==> src/rtl/lsu_ctrl.sv <==
// Load/store sequencer: accepts one request, checks alignment and range, runs a
// single-cycle memory access and returns a one-cycle response with debug counters.
module lsu_ctrl #(
  parameter int unsigned MEM_BYTES = 2048,
  parameter int unsigned CNT_W     = 16
) (
  input  logic             clk,
  input  logic             rst,
  input  logic             req_valid,
  output logic             req_ready,
  input  logic             req_store,
  input  logic [1:0]       req_size,
  input  logic             req_unsigned,
  input  logic [31:0]      req_addr,
  input  logic [31:0]      req_wdata,
  output logic             resp_valid,
  output logic             resp_err,
  output logic [31:0]      resp_rdata,
  output logic             MemR,
  output logic             MemWr,
  output logic [1:0]       MemWrBits,
  output logic [2:0]       MemRBits,
  output logic [31:0]      MemAddr,
  output logic [31:0]      MemWData,
  input  logic [31:0]      MemRData,
  output logic [CNT_W-1:0] cnt_load,
  output logic [CNT_W-1:0] cnt_store,
  output logic [CNT_W-1:0] cnt_err
);

  typedef enum logic [1:0] {IDLE, ACCESS, RESP} state_e;

  state_e           state_q, state_d;
  logic             store_q, store_d;
  logic [1:0]       size_q, size_d;
  logic             uns_q, uns_d;
  logic [31:0]      addr_q, addr_d;
  logic [31:0]      wdata_q, wdata_d;
  logic             err_q, err_d;
  logic [31:0]      rdata_q, rdata_d;
  logic [CNT_W-1:0] cntLoad_q, cntLoad_d;
  logic [CNT_W-1:0] cntStore_q, cntStore_d;
  logic [CNT_W-1:0] cntErr_q, cntErr_d;
  logic             reqErr;
  logic [2:0]       readCode;

  always_comb begin
    reqErr = (req_size == 2'b11)
           || (req_size == 2'b01 && req_addr[0])
           || (req_size == 2'b00 && req_addr[1:0] != 2'b00)
           || (req_addr >= 32'(MEM_BYTES));
  end

  // Memory read code: the memory does lane selection and extension itself.
  always_comb begin
    readCode = 3'b000;
    case (size_q)
      2'b01:   readCode = uns_q ? 3'b001 : 3'b010;
      2'b10:   readCode = uns_q ? 3'b011 : 3'b100;
      default: readCode = 3'b000;
    endcase
  end

  always_comb begin
    state_d    = state_q;
    store_d    = store_q;
    size_d     = size_q;
    uns_d      = uns_q;
    addr_d     = addr_q;
    wdata_d    = wdata_q;
    err_d      = err_q;
    rdata_d    = rdata_q;
    cntLoad_d  = cntLoad_q;
    cntStore_d = cntStore_q;
    cntErr_d   = cntErr_q;
    req_ready  = 1'b0;
    resp_valid = 1'b0;
    MemR       = 1'b0;
    MemWr      = 1'b0;
    MemWrBits  = 2'b00;
    MemRBits   = 3'b000;
    MemAddr    = 32'h0;
    MemWData   = 32'h0;
    case (state_q)
      IDLE: begin
        req_ready = 1'b1;
        if (req_valid) begin
          store_d = req_store;
          size_d  = req_size;
          uns_d   = req_unsigned;
          addr_d  = req_addr;
          wdata_d = req_wdata;
          if (reqErr) begin
            err_d    = 1'b1;
            rdata_d  = 32'h0;
            cntErr_d = cntErr_q + CNT_W'(1);
            state_d  = RESP;
          end else begin
            err_d   = 1'b0;
            state_d = ACCESS;
          end
        end
      end
      ACCESS: begin
        // Strobes are gated by rst so a store racing a reset never writes.
        MemAddr = addr_q;
        if (store_q) begin
          MemWr      = ~rst;
          MemWrBits  = size_q;
          MemWData   = wdata_q;
          rdata_d    = 32'h0;
          cntStore_d = cntStore_q + CNT_W'(1);
        end else begin
          MemR      = ~rst;
          MemRBits  = readCode;
          rdata_d   = MemRData;
          cntLoad_d = cntLoad_q + CNT_W'(1);
        end
        state_d = RESP;
      end
      RESP: begin
        resp_valid = 1'b1;
        state_d    = IDLE;
      end
      default: state_d = IDLE;
    endcase
  end

  always_ff @(posedge clk) begin
    if (rst) begin
      state_q    <= IDLE;
      store_q    <= 1'b0;
      size_q     <= 2'b00;
      uns_q      <= 1'b0;
      addr_q     <= 32'h0;
      wdata_q    <= 32'h0;
      err_q      <= 1'b0;
      rdata_q    <= 32'h0;
      cntLoad_q  <= '0;
      cntStore_q <= '0;
      cntErr_q   <= '0;
    end else begin
      state_q    <= state_d;
      store_q    <= store_d;
      size_q     <= size_d;
      uns_q      <= uns_d;
      addr_q     <= addr_d;
      wdata_q    <= wdata_d;
      err_q      <= err_d;
      rdata_q    <= rdata_d;
      cntLoad_q  <= cntLoad_d;
      cntStore_q <= cntStore_d;
      cntErr_q   <= cntErr_d;
    end
  end

  assign resp_err   = err_q;
  assign resp_rdata = rdata_q;
  assign cnt_load   = cntLoad_q;
  assign cnt_store  = cntStore_q;
  assign cnt_err    = cntErr_q;

endmodule

==> config.mk <==
export PLATFORM = asap7
export DESIGN_NAME = lsu_ctrl
export DESIGN_NICKNAME = d
export VERILOG_FILES = /design/src/rtl/lsu_ctrl.sv
export SDC_FILE = /design/constraint.sdc
export NUM_CORES = 1
export LEC_CHECK = 0
export BUFFER_PORTS_ARGS = -buffer_cell BUFx2_ASAP7_75t_R
export CORE_MARGIN = 1
export CORE_UTILIZATION = 36
export CORNER = TC
export CTS_BUF_LIST = BUFx4_ASAP7_75t_R
export DETAILED_ROUTE_END_ITERATION = 8
export MAX_ROUTING_LAYER = M5
export PLACE_DENSITY = 0.71
export SYNTH_ARGS = -nofsm -noshare
export SYNTH_HDL_FRONTEND = slang
export SYNTH_SLANG_ARGS = --single-unit
==> constraint.sdc <==
# times in ps, capacitances in fF
create_clock -name clk -period 720 [get_ports clk]
set_input_delay 144 -clock clk [delete_from_list [all_inputs] [get_ports clk]]
set_output_delay 144 -clock clk [all_outputs]
set_load 2 [all_outputs]
==> results of run 1 <==
cell families (layout without fill, tap and decap cells):
logic type      count (synthesis)  in the layout
compound gates                134            134
xor+xnor                       16             16
buf+inv                       137            384
flops                         151            151
simple gates                  272            272
worst max-delay path, stage by stage (launching register included):
cell                  delay, ps
DFFHQNx1_ASAP7_75t_R         79
INVx2_ASAP7_75t_R            20
OR3x1_ASAP7_75t_R            53
NOR2x1_ASAP7_75t_R           89
BUFx2_ASAP7_75t_R            48
cell usage after synthesis:
library cell / instances / area share
DFFHQNx1_ASAP7_75t_R: 151 / 0.47
INVx1_ASAP7_75t_R: 91 / 0.042
NAND2x1_ASAP7_75t_R: 86 / 0.080
NOR2x1_ASAP7_75t_R: 73 / 0.068
OA211x2_ASAP7_75t_R: 73 / 0.090
BUFx2_ASAP7_75t_R: 45 / 0.035
AO22x1_ASAP7_75t_R: 32 / 0.044
AND3x1_ASAP7_75t_R: 26 / 0.024
OR3x1_ASAP7_75t_R: 26 / 0.024
AND2x2_ASAP7_75t_R: 18 / 0.017
OR4x1_ASAP7_75t_R: 18 / 0.019
OAI21x1_ASAP7_75t_R: 17 / 0.021
XNOR2x2_ASAP7_75t_R: 16 / 0.027
OR2x2_ASAP7_75t_R: 14 / 0.013
OR5x1_ASAP7_75t_R: 9 / 0.011
AO21x1_ASAP7_75t_R: 6 / 0.0056
AOI211x1_ASAP7_75t_R: 3 / 0.0056
AOI21x1_ASAP7_75t_R: 2 / 0.0025
AND5x1_ASAP7_75t_R: 1 / 0.0012
INVx2_ASAP7_75t_R: 1 / 0.00062
NOR3x1_ASAP7_75t_R: 1 / 0.0017
OA21x2_ASAP7_75t_R: 1 / 0.0011
routing by layer:
| metal | global-route usage | share of wire | vias up | routed length [um] |
|---|---|---|---|---|
| M6 | - | 0 | 0 | 0 |
| M4 | 0.0323 | 0.11 | 130 | 246 |
| M5 | 0.0290 | 0.053 | 0 | 115 |
| M2 | 0.189 | 0.41 | 3635 | 892 |
| M1 | - | - | 2835 | - |
| M3 | 0.135 | 0.42 | 424 | 927 |
| M7 | - | 0 | - | 0 |
flip-flops by register name, summed over array words and instances (netlist names):
register	count
size_q	2
cnt_load	16
wdata_q	32
resp_err	1
cnt_store	16
state_q	2
cnt_err	16
store_q	1
addr_q	32
resp_rdata	32
uns_q	1
placed cells by master (no fill, tap or decap), types with 2 or more instances in the layout:
cell	n
BUFx3_ASAP7_75t_R	5
NAND2x1_ASAP7_75t_R	86
NOR2x1_ASAP7_75t_R	73
AO21x1_ASAP7_75t_R	6
AOI21x1_ASAP7_75t_R	2
AND2x2_ASAP7_75t_R	18
DFFHQNx1_ASAP7_75t_R	151
INVx5_ASAP7_75t_R	3
INVx3_ASAP7_75t_R	3
AO22x1_ASAP7_75t_R	32
AND3x1_ASAP7_75t_R	26
XNOR2x2_ASAP7_75t_R	16
OR2x2_ASAP7_75t_R	14
OR3x1_ASAP7_75t_R	26
AOI211x1_ASAP7_75t_R	3
BUFx2_ASAP7_75t_R	256
OAI21x1_ASAP7_75t_R	17
OA211x2_ASAP7_75t_R	73
OR5x1_ASAP7_75t_R	9
BUFx4_ASAP7_75t_R	18
INVx1_ASAP7_75t_R	90
INVx6_ASAP7_75t_R	2
OR4x1_ASAP7_75t_R	18
INVx2_ASAP7_75t_R	5
worst max-delay path by stage:
stage	startpoint	end	slack [ps]
finish	state_q[1]	MemR	206
global route	state_q[1]	MemR	182
CTS	state_q[1]	MemR	198
detailed placement	rst	MemR	239
global placement	rst	MemR	238
floorplan	req_addr[18]	resp_rdata[2]	319
power groups by stage:
stage	Sequential [uW]	Combinational, uW	Clock [uW]
floorplan	275	31.1	0
finish	266	43.1	147
global route	266	45.5	158
detailed placement	276	42.7	0
CTS	266	43.0	150
global placement	276	42.5	0
per-stage QoR:
step	std cells	util	hold slack (ps)
final	1075	0.454	63.4
after global routing	1075	0.454	64.6
after CTS	1075	0.454	63.0
after detailed placement	1045	0.443	63.3
after global placement	1045	0.443	63.3
after floorplan	710	-	59.5
cell type report:
type	count	share of cell area
sequential	151	0.377
multi-input combinational	422	0.369
timing repair buffer	262	0.165
inverter	92	0.0347
tap	118	0.0295
clock buffer	18	0.0157
clock inverter	12	0.00875
==> results.env, run 1 <==
RUN_STATUS='completed'
FINAL-HOLD-VIOLATION-COUNT=0
FINAL_AREA_UM2=117
SYNTH-COMPOUND-AREA-SHARE=0.170
MAX_SLEW.WORST_PIN.SLEW_PS=234
ROUTE.ANTENNA.REMAINING_NETS=0
CTS_TREE='done'
MAXCAPVIOLCOUNT=0
FINAL.SETUP_SKEW_PS=6.43
FLOORPLAN.DIE_AREA_UM2=331
PORT_BUFFERS=256
CLOCK_TRANSITION_AT_THE_REGISTERS_OF_THE_REPORTED_PATHS_PS=27
POST_DP_HPWL_MM=1.60
MULTI_INPUT_COMB_AREA_UM2=43.1
PEAKVDDDROP_mV=1.44
MAIN_COMBINATIONAL_CELL_FAMILY_BY_AREA_AFTER_SYNTHESIS='simple AND/OR/NAND/NOR gates'
YOSYSWARNINGS=1
TIMING.CRITICAL_PATH.ARRIVAL_PS=370
GRT_START_MAX_NET_PINS=99
RSZ0062_AT_GRT='no'
VIA_PER_INST=6.53
TOT_GR_TRACK_USE=0.101
LOGIC_GATE_SHARE_OF_TOTAL_POWER=0.095
SYNTH-SEQ-AREA-SHARE=0.466
PATH_CLASS='register to output pin'
HOLD_BUF_COUNT_CTS=0
TIMING.HOLD.WORST_ENDPOINT='resp_rdata[25]'
NETSWITCHINGFRACTION=0.268
DRT-PASS1-ITER-COUNT=4
REG2REG_SLACK_PS=362
POST_CTS.RESIZED_INSTANCES=0
MAX_SLEW_MARGIN=0.268
TIMING.RR.START='cnt_store[2]'
P_INT_uW=333
DIE_Y_UM=18.2
AREA_GROWTH_PCT=23.6
CTSLONGESTPATHBUFFERS=2
POSTPLACECELLAREA_UM2=114
GRT_PASS1_VIAS=6510
POSTCTSSETUPREPAIRBUFS=0
TOTALWIRELENGTH_MM=2.18
GLOBALROUTEOVERFLOWTOTAL=0
SYNTH.DISTINCT_CELLS=22
DIE-WIDTH_UM=18.2
DETAILEDROUTE.FIRSTITERATIONVIOLATIONS=231
DETAIL_ROUTE.WL_PER_CELL_UM=2.03
FLOORPLAN.IO_PINS=257
FINAL-SEQ-AREA_UM2=44.0
ROUTE.VIAS.TOTAL=7024
HP-START='resp_rdata[25]'
WORSTPATHREQUIRED_PS=576
HTREEDEPTH=4
NNETSFINAL=1049
POSTSYNTHCELLCOUNT=710
POWER_PER_CELL_AREA_nW_PER_UM2=3900
CTS_INSERTED_BUFFERS=17
DRV_SLEW=0
GP_CONGESTION=0.567
FIN_CRIT_SH=0.714
START_UTIL=0.367
P_SWITCHING_uW=122
CRIT_PATH_START_KIND='register'
MAX_CLK_RATE_MHz=1950
POST_SYNTHESIS_ADDER_CELL_AREA_FRACTION=0
DRIVE_ABOVE_1_SHARE=0.435
LEAKAGE_uW=0.106
NUMCLOCKSINKS=151
P_SEQ_FRAC=0.583
CRITPATHCAPTURETYPE='output pin'
P_TOTAL_uW=455
AREA_FRACTION_IN_AND_OR_NAND_AND_NOR_CELLS_AFTER_SYNTHESIS=0.259
FIN_SETUP_TNS_PS=0
POST_SYNTHESIS_AVERAGE_CELL_AREA_UM2=0.133
PATH_MAX_FANOUT=33
NUMBER_OF_PLACEMENT_ROWS=59
FINALSETUPVIOLCOUNT=0
FINALWORSTPATHREQUIREDPERIOD_PS=514
DESIGN.CORE.AREA_UM2=257
SYN-CELL-AREA_UM2=94.4
WORST_SKEW_PAIR.LATE_LATENCY_PS=76
REMAINING_DRC_ERRORS=0
SYNTH.FF_LATCH_COUNT=151
RR_ENDPOINT='cnt_store[15]'
HOLD_CLASS='register to register'
SYN_NETS=813
SYNTH_XOR_XNOR_AREA_SHARE=0.0272
GLOBAL_ROUTE_WIRE_LENGTH_BEFORE_REPAIR_MM=3.30
P_CLK_FRAC=0.322
LAYOUT.FILLER_CELLS=1340
CTSROOTBUFFERMASTER='BUFx4_ASAP7_75t_R'
DIODES=0
LAYOUT_SETUP_WS_PS=206
WORST_HOLD_PATH.NUM_CELLS=2
REG2REGPATHDEPTH=6
PLACE_WORST_SETUP_SLACK_PS=239
Power figures use the tool's default switching activity.
==> run 2, diff against run 1 <==
- PLACE_DENSITY: 0.71 -> 0.74
- clock period: 720 -> 424 ps (I/O delays scaled with it)
==> results.env, run 2 (synthesis gave the netlist of run 1 again) <==
VIA_PER_INST=6.53  # about the same
FIN_CELLS=1082  # was 1,075
HTREEDEPTH=4  # unchanged
AREA_GROWTH_PCT=25.1  # was 23.6%
NNETSFINAL=1054  # was 1,049
MAX_CLK_RATE_MHz=2470
FINAL.SETUP_SKEW_PS=6.02  # was 6.43 ps
DRT-PASS1-ITER-COUNT=4  # unchanged
PATH_MAX_FANOUT=13  # was 33
LAYOUT.CELLS.MOST_COMMON='BUFx2_ASAP7_75t_R'  # unchanged
CRITPATHCAPTURETYPE='output pin'  # unchanged
ROUTE.VIAS.TOTAL=7068  # was 7,024
CRITICAL_PATH.CELL_CHAIN='INVx2 > OR3x2 > BUFx6f > NOR2x1 > BUFx2'  # was INVx2 > OR3x1 > NOR2x1 > BUFx2
HP-START='MemRData[17]'  # was resp_rdata[25]
GRT_START_MAX_NET_PINS=98  # was 99
POST_DP_HPWL_MM=1.63  # was 1.60 mm
CRIT_PATH_START_KIND='register'  # unchanged
TIMING.CRITICAL_PATH.MAX_DELAY_FAMILY='buffers and inverters'  # was simple AND/OR/NAND/NOR gates
CP_SLOWEST_CELL='DFFHQNx1_ASAP7_75t_R'  # was NOR2x1_ASAP7_75t_R
TIMING.CRITICAL_PATH.SLOWEST_CELL_DELAY_PS=80  # was 89 ps
FINAL_AREA_UM2=118  # was 117 um^2
PATH_CLASS='register to output pin'  # unchanged
WL_M2_UM=881  # was 892 um
WORST_CASE_HOLD_SLACK_PS=24.9  # was 63.4 ps
ROUTE.M4.WL_UM=255  # was 246 um
DESIGN.CORE.AREA_UM2=257  # unchanged
WORSTPATHREQUIRED_PS=339  # was 576 ps
POWER_PER_CELL_AREA_nW_PER_UM2=6730  # was 3900 nW/um^2
CLOCK_TRANSITION_AT_THE_REGISTERS_OF_THE_REPORTED_PATHS_PS=30  # was 27 ps
FIN_CRIT_SH=0.953
CTS_TREE='done'  # unchanged
DRV_SLEW=0  # unchanged
DIODES=0  # unchanged
GRT_PASS1_VIAS=6688  # was 6,510
NUMCLOCKSINKS=151  # unchanged
POST-PLACE-CELLS=1050  # was 1,045
FLOORPLAN.DIE_AREA_UM2=331  # unchanged
REG2REGPATHDEPTH=6  # unchanged
HOLD_CLASS='primary input to register'  # was register to register
TOT_GR_TRACK_USE=0.103  # was 0.101
WORST_HOLD_PATH.NUM_CELLS=2  # unchanged
DIE-WIDTH_UM=18.2  # unchanged
GP_CONGESTION=0.593  # was 0.567
TIMING.RR.START='cnt_store[2]'  # unchanged
NUMBER_OF_PLACEMENT_ROWS=59  # unchanged
FINALSETUPVIOLCOUNT=0  # unchanged
DRIVE_ABOVE_1_SHARE=0.440  # was 0.435
PORT_BUFFERS=256  # unchanged
REG2REG_SLACK_PS=65  # was 362 ps
DETAIL_ROUTE.WL_PER_CELL_UM=2.02  # was 2.03 um
LEAKAGE_uW=0.108  # was 0.106 uW
REMAINING_DRC_ERRORS=0  # unchanged
FIN_SETUP_TNS_PS=0  # unchanged
POSTPLACECELLAREA_UM2=114  # about the same
DIE_Y_UM=18.2  # unchanged
TIMING.CRITICAL_PATH.ARRIVAL_PS=319  # was 370 ps
FINAL-HOLD-VIOLATION-COUNT=0  # unchanged
WORST_SKEW_PAIR.LATE_LATENCY_PS=77  # was 76 ps
MAX_SLEW.WORST_PIN.SLEW_PS=221  # was 234 ps
GLOBALROUTEOVERFLOWTOTAL=0  # unchanged
GLOBAL_ROUTE_WIRE_LENGTH_BEFORE_REPAIR_MM=3.37  # was 3.30 mm
RR_ENDPOINT='cnt_store[15]'  # unchanged
FINALWORSTPATHREQUIREDPERIOD_PS=404
RSZ0062_AT_GRT='no'  # unchanged
ROUTE.ANTENNA.REMAINING_NETS=0  # unchanged
RUN_STATUS='completed'  # unchanged
MAXCAPVIOLCOUNT=0  # unchanged
MOST_FREQUENT_CELLS_IN_THE_LAYOUT='256 x BUFx2_ASAP7_75t_R, 151 x DFFHQNx1_ASAP7_75t_R, 90 x INVx1_ASAP7_75t_R'  # unchanged
TOTALWIRELENGTH_MM=2.19  # was 2.18 mm
CTS_INSERTED_BUFFERS=17  # unchanged
START_UTIL=0.367  # unchanged
TIMING.HOLD.WORST_ENDPOINT='resp_rdata[17]'  # was resp_rdata[25]
DETAILEDROUTE.FIRSTITERATIONVIOLATIONS=168  # was 231
ROUTED-WL-M3_UM=940  # was 927 um
CTSLONGESTPATHBUFFERS=2  # unchanged
FLOORPLAN.IO_PINS=257  # unchanged
CTSROOTBUFFERMASTER='BUFx4_ASAP7_75t_R'  # unchanged
MAX_SLEW_MARGIN=0.310  # was 0.268
CRITICAL_PATH_BUF_INV_COUNT=3  # was 2
HOLD_BUF_COUNT_CTS=0  # unchanged
LAYOUT.FILLER_CELLS=1324  # was 1,340
PEAKVDDDROP_mV=2.00  # was 1.44 mV
-- run 2: changes by cell type in the layout (fill, tap and decap cells not counted), sizes merged --
| cell | delta |
|---|---|
| INV | +1 |
| BUF | +4 |
| CKINVDC | +2 |
-- run 2: worst max-delay path by stage --
| stage | start | end | cells past startpoint |
|---|---|---|---|
| 4_1_cts | state_q[1] | MemWData[23] | 5 |
| 2_1_floorplan | req_addr[18] | resp_rdata[2] | 7 |
| 3_5_place_dp | req_addr[18] | resp_rdata[6] | 7 |
| 3_3_place_gp | req_addr[18] | resp_rdata[5] | 7 |
| 5_1_grt | state_q[1] | MemWData[23] | 5 |
| 6_report | state_q[1] | MemWData[23] | 5 |
-- run 2: metal layers --
| metal | global-route usage | part of all wire | up-vias |
|---|---|---|---|
| M1 | - | - | 2847 |
| M2 | 0.189 | 0.40 | 3663 |
| M3 | 0.139 | 0.43 | 426 |
| M4 | 0.0373 | 0.12 | 132 |
| M5 | 0.0286 | 0.052 | 0 |
| M6 | - | 0 | 0 |
| M7 | - | 0 | - |
-- run 2: what timing repair did --
item	in CTS	in global routing
endpoints found under the setup margin	30	0
resized for setup	1	0
setup buffers	0	0
-- run 2: report_power, final --
part | switching (uW) | internal [uW]
registers | 14.1 | 437
logic | 33.5 | 39.7
clock network | 178 | 92.7
total | 226 | 569
-- run 2: per-stage QoR --
step	setup WS [ps]	util	total power [uW]
floorplan	82.1	-	520
global placement	42.0	0.445	541
detailed placement	38.9	0.445	541
CTS	12.9	0.459	801
global route	0.550	0.459	819
finish	19.8	0.459	795
-- run 2: final cells by class --
type                       instances  area (um^2)  share of cell area
clock inverter                    15         1.90              0.0160
timing repair buffer             267         19.9               0.168
tap                              118         3.44              0.0291
inverter                          92         4.05              0.0343
sequential                       151         44.0               0.373
clock buffer                      17         1.74              0.0147
multi-input combinational        422         43.1               0.365
-- run 2: worst register-to-register path: cells and delay by family, from the launching register on --
| family | cells | stage delay (ps) |
|---|---|---|
| flip-flops | 1 | 69 |
| AND/OR/NAND/NOR | 6 | 277 |
==> run 3, diff against run 2 <==
- BUFFER_PORTS_ARGS: -buffer_cell BUFx2_ASAP7_75t_R -> not set
- DONT_BUFFER_PORTS: not set -> 1
- PLACE_DENSITY: 0.74 -> 0.64
==> results.env, run 3 (synthesis gave the netlist of run 1 again) <==
GRT_START_MAX_NET_PINS=112  # was 98
ROUTE.VIAS.TOTAL=6017  # was 7,068
RR_ENDPOINT='cnt_store[15]'  # unchanged
MAXCAPVIOLCOUNT=0  # unchanged
FIN_CRIT_SH=0.950  # was 0.953
POST-PLACE-CELLS=789  # was 1,050
CRIT_END='MemAddr[28]'  # was MemWData[23]
DIE_Y_UM=18.2  # unchanged
MAX_SLEW.WORST_PIN.SLEW_PS=211  # was 221 ps
HOLD_CLASS='primary input to register'  # unchanged
PLACE_WORST_SETUP_SLACK_PS=43.4  # was 38.9 ps
CLOCK_TRANSITION_AT_THE_REGISTERS_OF_THE_REPORTED_PATHS_PS=30  # about the same
DRT-PASS1-ITER-COUNT=4  # unchanged
LAYOUT.FILLER_CELLS=1219  # was 1,324
REMAINING_DRC_ERRORS=0  # unchanged
FINALWORSTPATHREQUIREDPERIOD_PS=403  # was 404 ps
PATH_CLASS='register to output pin'  # unchanged
RSZ0062_AT_GRT='no'  # unchanged
ROUTED-WL-M3_UM=797  # was 940 um
CTSROOTBUFFERMASTER='BUFx4_ASAP7_75t_R'  # unchanged
ROUTE.ANTENNA.REMAINING_NETS=0  # unchanged
TOTALWIRELENGTH_MM=2.05  # was 2.19 mm
NUMBER_OF_PLACEMENT_ROWS=59  # unchanged
FLOORPLAN.IO_PINS=257  # unchanged
FLOORPLAN.DIE_AREA_UM2=331  # unchanged
POSTCTSSETUPREPAIRBUFS=0  # unchanged
HIGHEST_LAYER='M5'  # unchanged
GP_CONGESTION=0.582  # was 0.593
CTSLONGESTPATHBUFFERS=2  # unchanged
CTS_TREE='done'  # unchanged
ROUTE.M4.WL_UM=312  # was 255 um
NNETSFINAL=796  # was 1,054
CRIT_PATH_START='state_q[0]'  # was state_q[1]
LEAKAGE_uW=0.0799  # was 0.108 uW
PORT_BUFFERS=0  # was 256
RUN_STATUS='completed'  # unchanged
WORST_HOLD_PATH.NUM_CELLS=1  # was 2
DETAIL_ROUTE.WL_PER_CELL_UM=2.49  # was 2.02 um
DRV_SLEW=0  # unchanged
DETAILEDROUTE.FIRSTITERATIONVIOLATIONS=146  # was 168
PEAKVDDDROP_mV=2.25  # was 2.00 mV
GLOBALROUTEOVERFLOWTOTAL=0  # unchanged
GLOBAL_ROUTE_WIRE_LENGTH_BEFORE_REPAIR_MM=2.99  # was 3.37 mm
LAYOUT_SETUP_WS_PS=21.3  # was 19.8 ps
START_UTIL=0.367  # unchanged
POST_DP_HPWL_MM=1.45  # was 1.63 mm
WL_M2_UM=785  # was 881 um
CRIT_PATH_START_KIND='register'  # unchanged
FIN_SETUP_TNS_PS=0  # unchanged
PATH_MAX_FANOUT=33  # was 13
REG2REGPATHDEPTH=6  # unchanged
FINALSETUPVIOLCOUNT=0  # unchanged
TIMING.CRITICAL_PATH.ARRIVAL_PS=318  # was 319 ps
AREA_GROWTH_PCT=5.00  # was 25.1%
POWER_PER_CELL_AREA_nW_PER_UM2=7820  # was 6730 nW/um^2
MAX_SLEW_MARGIN=0.342  # was 0.310
HTREEDEPTH=4  # unchanged
DIODES=0  # unchanged
TOT_GR_TRACK_USE=0.0940  # was 0.103
TIMING.CRITICAL_PATH.SLOWEST_CELL_DELAY_PS=77  # was 80 ps
CTS_INSERTED_BUFFERS=17  # unchanged
DESIGN.CORE.AREA_UM2=257  # unchanged
WORST_CASE_HOLD_SLACK_PS=8.27  # was 24.9 ps
GRT_PASS1_VIAS=5479  # was 6,688
FINAL.SETUP_SKEW_PS=7.84  # was 6.02 ps
REG2REG_SLACK_PS=65  # about the same
CP_SLOWEST_CELL='DFFHQNx1_ASAP7_75t_R'  # unchanged
MAX_CLK_RATE_MHz=2480  # was 2470 MHz
FINAL-HOLD-VIOLATION-COUNT=0  # unchanged
WORSTPATHREQUIRED_PS=339  # about the same
FIN_CELLS=824  # was 1,082
CRITPATHCAPTURETYPE='output pin'  # unchanged
LAYOUT.CELLS.MOST_COMMON='DFFHQNx1_ASAP7_75t_R'  # was BUFx2_ASAP7_75t_R
CRITICAL_PATH.CELL_CHAIN='INVx1 > NAND2x1 > BUFx4 > NOR2x1'  # was INVx2 > OR3x2 > BUFx6f > NOR2x1 > BUFx2
NUMCLOCKSINKS=151  # unchanged
WORST_SKEW_PAIR.LATE_LATENCY_PS=79  # was 77 ps
DIE-WIDTH_UM=18.2  # unchanged
VIA_PER_INST=7.30  # was 6.53
DRIVE_ABOVE_1_SHARE=0.234  # was 0.440
MOST_FREQUENT_CELLS_IN_THE_LAYOUT='151 x DFFHQNx1_ASAP7_75t_R, 90 x INVx1_ASAP7_75t_R, 86 x NAND2x1_ASAP7_75t_R'  # was 256 x BUFx2_ASAP7_75t_R, 151 x DFFHQNx1_ASAP7_75t_R, 90 x INVx1_ASAP7_75t_R
TIMING.RR.START='cnt_store[2]'  # unchanged
## run 3: per-layer routing
metal / vias up / global-route usage
M6: 0 / -
M7: - / -
M4: 139 / 0.0465
M5: 0 / 0.0360
M3: 411 / 0.118
M2: 3136 / 0.161
M1: 2331 / -
## run 3: area by class of cell
class	instances	area [um^2]	area share
sequential	151	44.0	0.444
clock buffer	17	1.74	0.0175
inverter	92	4.05	0.0409
timing repair buffer	9	0.933	0.00941
clock inverter	15	1.88	0.0190
tap	118	3.44	0.0347
multi-input combinational	422	43.1	0.434
## run 3: worst min-delay path by stage
stage	from	endpoint	slack [ps]
after floorplan	cnt_err[4]	cnt_err[4]	59
after global placement	cnt_load[13]	cnt_load[13]	65
after detailed placement	cnt_load[13]	cnt_load[13]	65
after CTS	MemRData[10]	resp_rdata[10]	4
after global routing	MemRData[7]	resp_rdata[7]	0.4
final	MemRData[7]	resp_rdata[7]	8
## run 3: timing repair
action / in CTS / in global routing
hold buffers: 1 / 2
endpoints found under the hold margin: 4 / 2
endpoints found under the setup margin: 0 / 4
resized for setup: 0 / 1
## run 3: worst max-delay path: cells and delay by family, from the launching register on
family / cells / cell delay [ps]
buffers and inverters: 2 / 76
DFF: 1 / 77
and+or+nand+nor: 2 / 59
## run 3: power by group
group          total, uW  switching [uW]  internal (uW)
Combinational       54.5            27.7           26.7
Sequential           451            14.0            437
Clock                270             178           92.2
Total                775             219            556
## run 3: through the flow
step	area (um^2)	power (uW)	util
after CTS	99.0	783	0.385
after global placement	95.3	522	0.371
final	99.1	775	0.385
after global routing	99.1	798	0.385
after detailed placement	95.3	522	0.371
after floorplan	94.4	520	-
